`src/rtl/out_gate_pkg.sv`:
```
// Shared types and default constants for the code-locked output gate.
package out_gate_pkg;

    typedef enum logic [2:0] {
        ST_LOCKED  = 3'd0,
        ST_S1      = 3'd1,
        ST_S2      = 3'd2,
        ST_OPEN    = 3'd3,
        ST_LOCKOUT = 3'd4
    } gate_state_e;

    localparam logic [2:0] CODE0_DEF       = 3'd5;
    localparam logic [2:0] CODE1_DEF       = 3'd2;
    localparam logic [2:0] CODE2_DEF       = 3'd7;
    localparam int         OPEN_CYCLES_DEF = 8;
    localparam int         LOCK_CYCLES_DEF = 16;
    localparam int         MAX_FAILS_DEF   = 3;

    // Saturating increment so the failure counter can never pass its limit.
    function automatic logic [1:0] sat_inc(input logic [1:0] v, input logic [1:0] lim);
        return (v >= lim) ? lim : v + 2'd1;
    endfunction

endpackage

```
`src/rtl/gate_timer.sv`:
```
// 8-bit loadable down-counter; zero is a decode of the count register.
module gate_timer (
    input  logic       clk,
    input  logic       rst,
    input  logic       load,
    input  logic [7:0] load_val,
    input  logic       en,
    output logic       zero
);

    logic [7:0] cnt_q, cnt_d;

    always_comb begin
        cnt_d = cnt_q;
        if (load) begin
            cnt_d = load_val;
        end else if (en && (cnt_q != 8'd0)) begin
            cnt_d = cnt_q - 8'd1;
        end
    end

    always_ff @(posedge clk) begin
        if (rst) begin
            cnt_q <= 8'd0;
        end else begin
            cnt_q <= cnt_d;
        end
    end

    assign zero = (cnt_q == 8'd0);

endmodule

```
`src/rtl/out_gate_ctrl.sv`:
```
// Three-code sequential lock gating a 3-bit payload, with timed open window
// and a lockout after repeated wrong codes.
module out_gate_ctrl
    import out_gate_pkg::*;
#(
    parameter logic [2:0] CODE0       = CODE0_DEF,
    parameter logic [2:0] CODE1       = CODE1_DEF,
    parameter logic [2:0] CODE2       = CODE2_DEF,
    parameter int         OPEN_CYCLES = OPEN_CYCLES_DEF,
    parameter int         LOCK_CYCLES = LOCK_CYCLES_DEF,
    parameter int         MAX_FAILS   = MAX_FAILS_DEF
) (
    input  logic       clk,
    input  logic       rst,
    input  logic       code_valid,
    input  logic [2:0] user_input,
    input  logic       relock,
    output logic [2:0] out,
    output logic       unlocked,
    output logic       locked_out,
    output logic [1:0] fail_cnt
);

    localparam logic [1:0] MAX_F     = 2'(MAX_FAILS);
    localparam logic [7:0] OPEN_LOAD = 8'(OPEN_CYCLES - 1);
    localparam logic [7:0] LOCK_LOAD = 8'(LOCK_CYCLES - 1);

    gate_state_e state_q, state_d;
    logic [1:0]  fail_q, fail_d, fail_inc;
    logic [2:0]  out_q, out_d;
    logic [2:0]  code_exp;
    logic        tmr_load, tmr_en, tmr_zero;
    logic [7:0]  tmr_val;

    gate_timer u_timer (
        .clk      (clk),
        .rst      (rst),
        .load     (tmr_load),
        .load_val (tmr_val),
        .en       (tmr_en),
        .zero     (tmr_zero)
    );

    always_comb begin
        state_d  = state_q;
        fail_d   = fail_q;
        tmr_load = 1'b0;
        tmr_val  = OPEN_LOAD;
        tmr_en   = 1'b0;
        fail_inc = sat_inc(fail_q, MAX_F);

        code_exp = CODE0;
        if (state_q == ST_S1) code_exp = CODE1;
        if (state_q == ST_S2) code_exp = CODE2;

        case (state_q)
            ST_LOCKED, ST_S1, ST_S2: begin
                // relock only matters once part of the sequence has been entered
                if (relock && (state_q != ST_LOCKED)) begin
                    state_d = ST_LOCKED;
                end else if (code_valid) begin
                    if (user_input == code_exp) begin
                        if (state_q == ST_LOCKED) begin
                            state_d = ST_S1;
                        end else if (state_q == ST_S1) begin
                            state_d = ST_S2;
                        end else begin
                            state_d  = ST_OPEN;
                            fail_d   = 2'd0;
                            tmr_load = 1'b1;
                            tmr_val  = OPEN_LOAD;
                        end
                    end else begin
                        fail_d = fail_inc;
                        if (fail_inc == MAX_F) begin
                            state_d  = ST_LOCKOUT;
                            tmr_load = 1'b1;
                            tmr_val  = LOCK_LOAD;
                        end else begin
                            state_d = ST_LOCKED;
                        end
                    end
                end
            end
            ST_OPEN: begin
                if (relock || tmr_zero) begin
                    state_d = ST_LOCKED;
                end else begin
                    tmr_en = 1'b1;
                end
            end
            ST_LOCKOUT: begin
                if (tmr_zero) begin
                    state_d = ST_LOCKED;
                    fail_d  = 2'd0;
                end else begin
                    tmr_en = 1'b1;
                end
            end
            default: state_d = ST_LOCKED;
        endcase

        // Payload passes only while the gate will be open, so it drops the edge it closes.
        out_d = (state_d == ST_OPEN) ? user_input : 3'd0;
    end

    always_ff @(posedge clk) begin
        if (rst) begin
            state_q <= ST_LOCKED;
            fail_q  <= 2'd0;
            out_q   <= 3'd0;
        end else begin
            state_q <= state_d;
            fail_q  <= fail_d;
            out_q   <= out_d;
        end
    end

    assign out        = out_q;
    assign unlocked   = (state_q == ST_OPEN);
    assign locked_out = (state_q == ST_LOCKOUT);
    assign fail_cnt   = fail_q;

endmodule

```
`config.mk`:
```
export PLATFORM = asap7
export DESIGN_NAME = out_gate_ctrl
export DESIGN_NICKNAME = d
export VERILOG_FILES = /design/src/rtl/out_gate_pkg.sv /design/src/rtl/gate_timer.sv /design/src/rtl/out_gate_ctrl.sv
export SDC_FILE = /design/constraint.sdc
export NUM_CORES = 1
export LEC_CHECK = 0
export BUFFER_PORTS_ARGS = -buffer_cell BUFx3_ASAP7_75t_R
export CAP_MARGIN = 25
export CORE_MARGIN = 2
export CORE_UTILIZATION = 59
export CORNER = TC
export CTS_BUF_LIST = BUFx4_ASAP7_75t_R
export CTS_CLUSTER_DIAMETER = 8
export DETAILED_ROUTE_END_ITERATION = 6
export PLACE_DENSITY_LB_ADDON = 0.12
export SYNTH_ARGS = -nofsm -noshare
export SYNTH_HDL_FRONTEND = slang
export SYNTH_SLANG_ARGS = --single-unit
```
`constraint.sdc`:
```
# times in ps, capacitances in fF
create_clock -name clk -period 380 [get_ports clk]
set_clock_uncertainty 20 [all_clocks]
set_input_delay 19 -clock clk [delete_from_list [all_inputs] [get_ports clk]]
set_output_delay 19 -clock clk [all_outputs]
set_load 5 [all_outputs]
```
==> summary.md, run 1 <==
| Metric | Value |
|---|---|
| Status | `complete, no violations` |
| Die Span X | `8.966 um` |
| Crit share post-route | `0.8758` |
| Area share of xor/xnor cells in the synthesized design | `0.05511` |
| Max clock buf depth | `2` |
| Crit. End Element | `flip-flop` |
| Max incr delay on CP | `86 ps` |
| Syn Area/Cell | `0.1244 um2` |
| M4 routed WL | `21 um` |
| Routed wl M3 | `124 um` |
| Power density cells | `6478 nW/um2` |
| Type of the worst min-delay path | `input pin to flip-flop` |
| Kind of cell adding the most delay to the critical path | `simple AND/OR/NAND/NOR gates` |
| Inserted Diodes | `0` |
| Drt drc | `0` |
| Routed WL per cell | `1.471 um` |
| Final setup vio count | `0` |
| Minimum clock period | `332.8 ps` |
| Post-DP HPWL | `194.3 um` |
| Initial drt markers | `16` |
| Req. time, crit path | `398 ps` |
| Pwr Total | `0.0001115 W` |
| FMAX | `3.005 GHz` |
| # IOs | `14` |
| Yosys warns | `1` |
| Most frequent cells in the layout | `DFFHQNx1, INVx1, BUFx3, AND2x2, OA21x2` |
| Max VDD drop | `0.004595 V` |
| TNS Setup | `0 ps` |
| Largest net degree at the start of global routing | `12` |
| Yosys cell types | `33` |
| Htree depth | `1` |
| Compound-Gate Fraction of Synth Area | `0.2184` |
| Slowest CP cell | `DFFHQNx1` |
| Total GRT Usage | `0.04138` |
| Initial Util | `0.6451` |
| Adder-Cell Fraction of Synth Area | `0.009018` |
| Average via count per standard cell | `6.006` |
| Vias post-DR | `1045` |
| Hold Vio Cnt, Final | `0` |
| Crit start category | `flip-flop` |
| Max-slew violations | `0` |
| Row count | `17` |
| Clock transition at the registers of the reported paths | `20 ps` |
| Tightest Pin Transition | `86.05 ps` |
| Critical-path cell list | `NAND2x2, OR5x1, AND2x2, AOI211x1, AO21x1, AND3x2` |
| First-pass GRT wire length | `434 um` |
| Synthesized cell area | `14.55 um2` |
| Core Area | `22.56 um2` |
| Syn Nets | `124` |
| Layout area overhead | `18.34%` |
| Die Area | `80.39 um2` |
| Vert. Die Dim | `8.966 um` |
| Resize count post-CTS | `0` |
| Clock Latency Late Sink | `51 ps` |
| Most common cell after layout, fill and taps aside | `DFFHQNx1` |
| PortBufs | `13` |
| Max Cap Violations | `0` |
| Detailed Routing Iterations Pass 1 | `3` |
| Share of layout cells above drive strength 1 | `0.5143` |
| CTS buffer count | `3` |
| Crit Path Class | `flip-flop to flip-flop` |
| Critical path fanouts, max | `8` |
| RSZ-0062 raised after global routing | `no` |
| GR Overflow Total | `0` |
| Buf/Inv on CP | `0` |
| Nets | `148` |
| WL final | `256 um` |
| CTS tree | `done` |
| Vias in the first global route | `1025` |
| Sequential area share after synthesis | `0.3206` |
| GP Congestion | `0.5241` |
| Leakage power | `17.41 nW` |
| TritonCTS Sinks | `16` |
| Synth Instances | `117` |
| Combinational family with the most area after synthesis | `simple AND/OR/NAND/NOR gates` |
| Post-CTS Setup Bufs | `0` |
| Simple-gate area share of the yosys netlist | `0.3086` |
| Worst slew margin | `0.7311` |
| Root Driver | `BUFx4` |
| Seq cells post-synth | `16` |
| Post-route ant nets | `0` |
| M2 wire length | `102 um` |
| WP data arrival | `351 ps` |
| Hold buffers post-CTS | `9` |
layout make-up:
class                   instances  area (um2)
multi-input cells              81       8.602
fillers                       116       5.336
flip-flops and latches         16       4.666
repair buffers                 23       1.881
well taps                      34      0.9914
inverters                      16      0.7144
clock buffers                   3      0.3062
clock inverters                 1     0.05832
synthesized netlist by cell type (all sizes together):
| cell | instances | share of area |
|---|---|---|
| OR5 | 1 | 0.0080 |
| OR3 | 1 | 0.0060 |
| INV | 16 | 0.049 |
| OA211 | 6 | 0.048 |
| OAI21 | 2 | 0.016 |
| AOI22 | 1 | 0.010 |
| NAND2 | 6 | 0.040 |
| AO21 | 5 | 0.030 |
| OA21 | 10 | 0.070 |
| AND5 | 2 | 0.016 |
| NOR2 | 5 | 0.030 |
| AND2 | 11 | 0.066 |
| AND4 | 3 | 0.022 |
| AO31 | 1 | 0.016 |
| AND3 | 12 | 0.075 |
| BUF | 4 | 0.039 |
| OR2 | 4 | 0.026 |
| XNOR2 | 5 | 0.055 |
| DFFHQN | 16 | 0.32 |
| AO32 | 1 | 0.0080 |
| AOI21 | 1 | 0.0080 |
| OR4 | 1 | 0.0080 |
| MAJ | 1 | 0.0090 |
| AOI211 | 1 | 0.012 |
| NAND3 | 1 | 0.011 |
state kept, by name, indices dropped and copies added, names as in the netlist:
register	cells
fail_cnt	2
out	3
state_q	3
u_timer.cnt_q	8
per-layer routing:
layer	part of all wire	GRT usage	vias up
M4	0.082	0.02481	9
M1	-	-	447
M7	0	0	-
M3	0.48	0.08016	36
M6	0	0	0
M5	0.035	0.01151	0
M2	0.40	0.08533	553
power by group:
| group | internal, W | switching (W) |
|---|---|---|
| logic | 0.0000131 | 0.0000125 |
| registers | 0.0000528 | 0.00000223 |
| clock network | 0.0000149 | 0.0000160 |
metrics by stage:
| step | utilization | hold WS [ps] | setup slack (ps) | instances | cell area [um2] |
|---|---|---|---|---|---|
| finish | 0.7634 | 2.316 | 47.19 | 174 | 17.22 |
| global route | 0.7634 | 2.000 | 40.51 | 174 | 17.22 |
| CTS | 0.7634 | 1.548 | 49.76 | 174 | 17.22 |
| detailed placement | 0.7182 | 16.54 | 49.09 | 161 | 16.20 |
| global placement | 0.7182 | 16.87 | 55.22 | 161 | 16.20 |
| floorplan | - | -3.832 | 71.02 | 117 | 14.55 |
path summary, 6_finish.rpt:
path | start | endpoint | slack (ps) | depth (start not counted)
worst max-delay path | state_q[1]$_SDFF_PP0_ | out[2]$_SDFF_PP0_ | 47 | 6
worst min-delay path | user_input[1] | out[1]$_SDFF_PP0_ | 2 | 4
worst min register to register | u_timer.cnt_q[7]$_SDFFE_PP0P_ | u_timer.cnt_q[7]$_SDFFE_PP0P_ | 51 | 2
worst max register to register | state_q[1]$_SDFF_PP0_ | out[2]$_SDFF_PP0_ | 47 | 6
worst min-delay path: cells and delay by family:
kind,cells,cell delay (ps)
simple gates,1,15
buf+inv,3,52
kinds of logic after synthesis:
group                    count (synthesis)
flip-flops                              16
buffers and inverters                   20
AO/OA/AOI/OAI                           28
AND/OR/NAND/NOR                         47
adder cells (fa/ha/maj)                  1
XOR/XNOR                                 5
Power figures use the tool's default switching activity.
==> run 2, diff against run 1 <==
- GPL_TIMING_DRIVEN: default -> 0
- clock period: 380 -> 335 ps (I/O delays scaled with it)
==> summary.md, run 2 (same netlist as run 1, synthesis figures left out) <==
| Metric | Value |
|---|---|
| Max-slew violations | `0` |
| Max Cap Violations | `0` |
| Max VDD drop | `0.002972 V` |
| Pwr Total | `0.0001297 W` |
| Post-DP HPWL | `209.3 um` |
| Leakage power | `19.21 nW` |
| Hold Vio Cnt, Final | `0` |
| Max reg flops | `8` |
| Minimum clock period | `321.7 ps` |
| GR Overflow Total | `0` |
| Tightest Pin Transition | `67.65 ps` |
| Most frequent cells in the layout | `BUFx3, DFFHQNx1, INVx1, BUFx2, AND2x2` |
| Crit. End Element | `flip-flop` |
| Hold Crit Start | `code_valid` |
| Row count | `17` |
| M4 routed WL | `29 um` |
| Initial Util | `0.6451` |
| GP Congestion | `0.5257` |
| Root Driver | `BUFx4` |
| Vias post-DR | `1173` |
| Vert. Die Dim | `8.966 um` |
| Crit start category | `flip-flop` |
| PortBufs | `13` |
| Fin Hold WS | `2.285 ps` |
| Final Instance Area | `18.09 um2` |
| Placed insts | `164` |
| Core Area | `22.56 um2` |
| Die Area | `80.39 um2` |
| Worst slew margin | `0.7886` |
| DP Area | `16.68 um2` |
| RSZ-0062 raised after global routing | `no` |
| Critical path fanouts, max | `10` |
| Htree depth | `1` |
| Post-route ant nets | `0` |
| Largest net degree at the start of global routing | `11` |
| FMAX | `3.108 GHz` |
| Largest Register | `u_timer.cnt_q` |
| M2 wire length | `99 um` |
| Share of layout cells above drive strength 1 | `0.5405` |
| FF-to-FF setup slack | `13 ps` |
| First-pass GRT wire length | `461 um` |
| Reg-to-Reg Start | `state_q[1]$_SDFF_PP0_` |
| Initial drt markers | `31` |
| WP data arrival | `349 ps` |
| Crit Path Class | `flip-flop to flip-flop` |
| Inserted Diodes | `0` |
| Routed wl M3 | `144 um` |
| Average via count per standard cell | `6.445` |
| Req. time, crit path | `362 ps` |
| Clock transition at the registers of the reported paths | `20 ps` |
| CTS buffer count | `3` |
| Vias in the first global route | `1066` |
| Type of the worst min-delay path | `input pin to flip-flop` |
| CTS tree | `done` |
| Nets | `156` |
| Drt drc | `0` |
| Status | `complete, no violations` |
| Crit share post-route | `0.9604` |
| Routed WL per cell | `1.549 um` |
| CP Launch Point | `state_q[1]$_SDFF_PP0_` |
| WL final | `282 um` |
| TritonCTS Sinks | `16` |
| Clock Latency Late Sink | `51 ps` |
| Power density cells | `7165 nW/um2` |
| Total GRT Usage | `0.04371` |
| # IOs | `14` |
| TNS Setup | `0 ps` |
| Detailed Routing Iterations Pass 1 | `2` |
| Layout area overhead | `24.35%` |
| Max clock buf depth | `2` |
| Final Instance Count excl. Fillers | `182` |
| Final setup vio count | `0` |
| Die Span X | `8.966 um` |
==> run 2: cell count changes in the layout (fill, tap and decap cells not counted), sizes merged <==
cell / delta
BUF: +8
==> run 2: area by class of cell <==
type                    instances  area [um2]
well taps                      34      0.9914
clock buffers                   3      0.3062
repair buffers                 27       2.187
flip-flops and latches         16       4.666
fillers                       114       4.461
multi-input cells              81       8.602
inverters                      16      0.7144
plain buffers                   4      0.5686
clock inverters                 1     0.05832
==> run 2: timing repair <==
item                       in CTS  in global routing
resized for setup               0                  0
setup buffers                   0                  2
hold endpoints to repair        9                  0
setup endpoints to repair       0                  4
hold buffers                   12                  0
==> run 2: where the power goes <==
group          internal (W)   total, W  switching [W]
Sequential        0.0000598  0.0000616     0.00000172
Combinational     0.0000165  0.0000319      0.0000154
Clock             0.0000170  0.0000362      0.0000192
Total             0.0000934   0.000130      0.0000363
==> run 2: worst max-delay path, stage by stage, from the launching register on <==
cell and delay (ps):
DFFHQNx1 59, BUFx6f 28, NAND2x2 9, OR5x1 61
AND2x2 29, AOI211x1 35, BUFx3 30, OAI21x1 8
OA211x2 36
==> run 2: per-stage QoR <==
stage               utilization  setup WS (ps)
finish                   0.8022          13.28
global placement         0.7395          7.518
global route             0.8022          8.135
floorplan                     -          26.02
CTS                      0.7944          5.519
detailed placement       0.7395          3.205
==> run 2: path summary, 6_finish.rpt <==
| kind | cells past startpoint | to |
|---|---|---|
| max reg2reg | 8 | u_timer.cnt_q[3]$_SDFFE_PP0P_ |
| max | 8 | u_timer.cnt_q[3]$_SDFFE_PP0P_ |
| min reg2reg | 2 | u_timer.cnt_q[7]$_SDFFE_PP0P_ |
| min | 4 | state_q[1]$_SDFF_PP0_ |
==> run 2: per-layer routing <==
layer,vias up,global-route usage,share of wire
M1,463,-,-
M2,628,0.08951,0.35
M3,70,0.08949,0.51
M4,12,0.01860,0.10
M5,0,0.01413,0.032
M6,0,0,0
M7,-,0,0
==> run 3, diff against run 2 <==
- CORE_UTILIZATION: 59 -> 57
- CTS_BUF_LIST: BUFx4_ASAP7_75t_R -> default
==> summary.md, run 3 (same netlist as run 1, synthesis figures left out) <==
| Metric | Value |
|---|---|
| Status | `complete, no violations` |
| Max clock buf depth | `2` |
| Vert. Die Dim | `9.052 um` |
| Row count | `18` |
| Register Area | `4.666 um2` |
| Initial Util | `0.6027` |
| Post-DP HPWL | `206.9 um` |
| Most frequent cells in the layout | `DFFHQNx1, INVx1, BUFx3, BUFx2, AND2x2` |
| RSZ-0062 raised after global routing | `no` |
| Logic pwr share | `0.263` |
| Slowest CP cell | `DFFHQNx1` |
| Layout area overhead | `22.04%` |
| M2 global-route usage | `0.08904` |
| Vias post-DR | `1070` |
| Pre-CTS WS | `4.815 ps` |
| FMAX | `3.191 GHz` |
| Max Cap Violations | `0` |
| Leakage power | `18.80 nW` |
| Resize count post-CTS | `0` |
| TNS Setup | `0 ps` |
| GR peak layer | `M2` |
| Register share of total power | `0.517` |
| Die Area | `81.94 um2` |
| Drt drc | `0` |
| Minimum clock period | `313.4 ps` |
| WL final | `265 um` |
| Tightest Pin Transition | `48.53 ps` |
| Inserted Diodes | `0` |
| Detailed Routing Iterations Pass 1 | `2` |
| Htree depth | `1` |
| # IOs | `14` |
| GR Overflow Total | `0` |
| Final setup vio count | `0` |
| FILL cells | `133` |
| PortBufs | `13` |
| Pwr Total | `0.0001188 W` |
| Power Internal | `0.00008506 W` |
| WP data arrival | `325 ps` |
| CTS tree | `done` |
| Type of the worst min-delay path | `input pin to flip-flop` |
| Max incr delay on CP | `64 ps` |
| Max VDD drop | `0.003300 V` |
| Max reg flops | `8` |
| Hold Crit Start | `rst` |
| TritonCTS Sinks | `16` |
| Share of layout cells above drive strength 1 | `0.5245` |
| Post-route ant nets | `0` |
| Hold Vio Cnt, Final | `0` |
| Power density cells | `6689 nW/um2` |
| Nets | `152` |
| GR Layer Usage M3 | `0.07707` |
| Crit start category | `flip-flop` |
| Average via count per standard cell | `5.978` |
| Crit Path Class | `flip-flop to flip-flop` |
| Die Span X | `9.052 um` |
| Max-slew violations | `0` |
| Total GRT Usage | `0.04062` |
| Critical path fanouts, max | `9` |
| Crit share post-route | `0.9355` |
| Kind of cell adding the most delay to the critical path | `simple AND/OR/NAND/NOR gates` |
| Clock Latency Late Sink | `43 ps` |
| Root Driver | `BUFx2` |
| Largest Register | `u_timer.cnt_q` |
| GP Congestion | `0.5075` |
| Clock transition at the registers of the reported paths | `28 ps` |
| Largest net degree at the start of global routing | `11` |
| Initial drt markers | `30` |
| Clock group share of total power | `0.221` |
| First-pass GRT wire length | `427 um` |
| P_sw | `0.00003370 W` |
| Core Area | `24.14 um2` |
| Switching share of total power | `0.2837` |
| CTS buffer count | `3` |
| Most common cell after layout, fill and taps aside | `DFFHQNx1` |
| Worst setup margin | `21.62 ps` |
| Vias in the first global route | `1012` |
| Worst slew margin | `0.8483` |
| CP Launch Point | `state_q[2]$_SDFF_PP0_` |
| Req. time, crit path | `347 ps` |
| Multi-input logic area | `8.602 um2` |
| Buf/Inv on CP | `2` |
| Critical-path cell list | `BUFx12f, NAND2x2, OR5x1, AND2x2, AOI211x1, BUFx6f, AO21x1, AND3x2` |
| GR Layer Usage M4 | `0.01580` |
| Reg-to-Reg Start | `state_q[2]$_SDFF_PP0_` |
| Crit. End Element | `flip-flop` |
| Routed WL per cell | `1.480 um` |
-- run 3: power by group through the flow --
stage               sequential (W)   clock, W  combinational (W)
floorplan                0.0000635          0          0.0000229
global placement         0.0000637          0          0.0000285
detailed placement       0.0000638          0          0.0000289
CTS                      0.0000613  0.0000264          0.0000306
global route             0.0000615  0.0000285          0.0000325
finish                   0.0000614  0.0000262          0.0000312
-- run 3: worst paths after layout --
check	slack [ps]	depth (start not counted)	to
setup / recovery	22	8	out[1]$_SDFF_PP0_
hold / removal	1	4	u_timer.cnt_q[5]$_SDFFE_PP0P_
setup reg to reg	22	8	out[1]$_SDFF_PP0_
hold reg to reg	52	2	u_timer.cnt_q[7]$_SDFFE_PP0P_
-- run 3: area by class of cell --
type	instances	share of cell area
Timing Repair Buffer	23	0.1092
Buffer	4	0.03202
Clock buffer	3	0.01232
Inverter	16	0.04023
Sequential cell	16	0.2627
Multi-Input combinational cell	81	0.4844
Tap cell	36	0.05911
-- run 3: worst reg2reg max path, delay by kind of cell, from the launching register on --
| kind | cells | stage delay (ps) |
|---|---|---|
| AO/OA/AOI/OAI | 2 | 43 |
| buffers and inverters | 2 | 48 |
| flip-flops | 1 | 64 |
| AND/OR/NAND/NOR | 4 | 127 |
-- run 3: what timing repair did --
action | in CTS | in global routing
setup endpoints to repair | 0 | 4
hold buffers | 9 | 0
hold endpoints to repair | 9 | 0
setup buffers | 0 | 1
-- run 3: routing by layer --
| layer | vias up | routed length (um) |
|---|---|---|
| M7 | - | 0 |
| M6 | 0 | 0 |
| M5 | 0 | 14 |
| M4 | 11 | 20 |
| M3 | 45 | 123 |
| M2 | 560 | 106 |
| M1 | 454 | - |
-- run 3: through the flow --
stage | cell area [um2] | utilization | instances | hold WS [ps]
after floorplan | 14.55 | - | 117 | -6.082
after global placement | 16.74 | 0.6932 | 166 | 13.15
after detailed placement | 16.74 | 0.6932 | 166 | 13.33
after CTS | 17.61 | 0.7295 | 178 | 0.7034
after global routing | 17.76 | 0.7355 | 179 | 0.2735
final | 17.76 | 0.7355 | 179 | 1.092
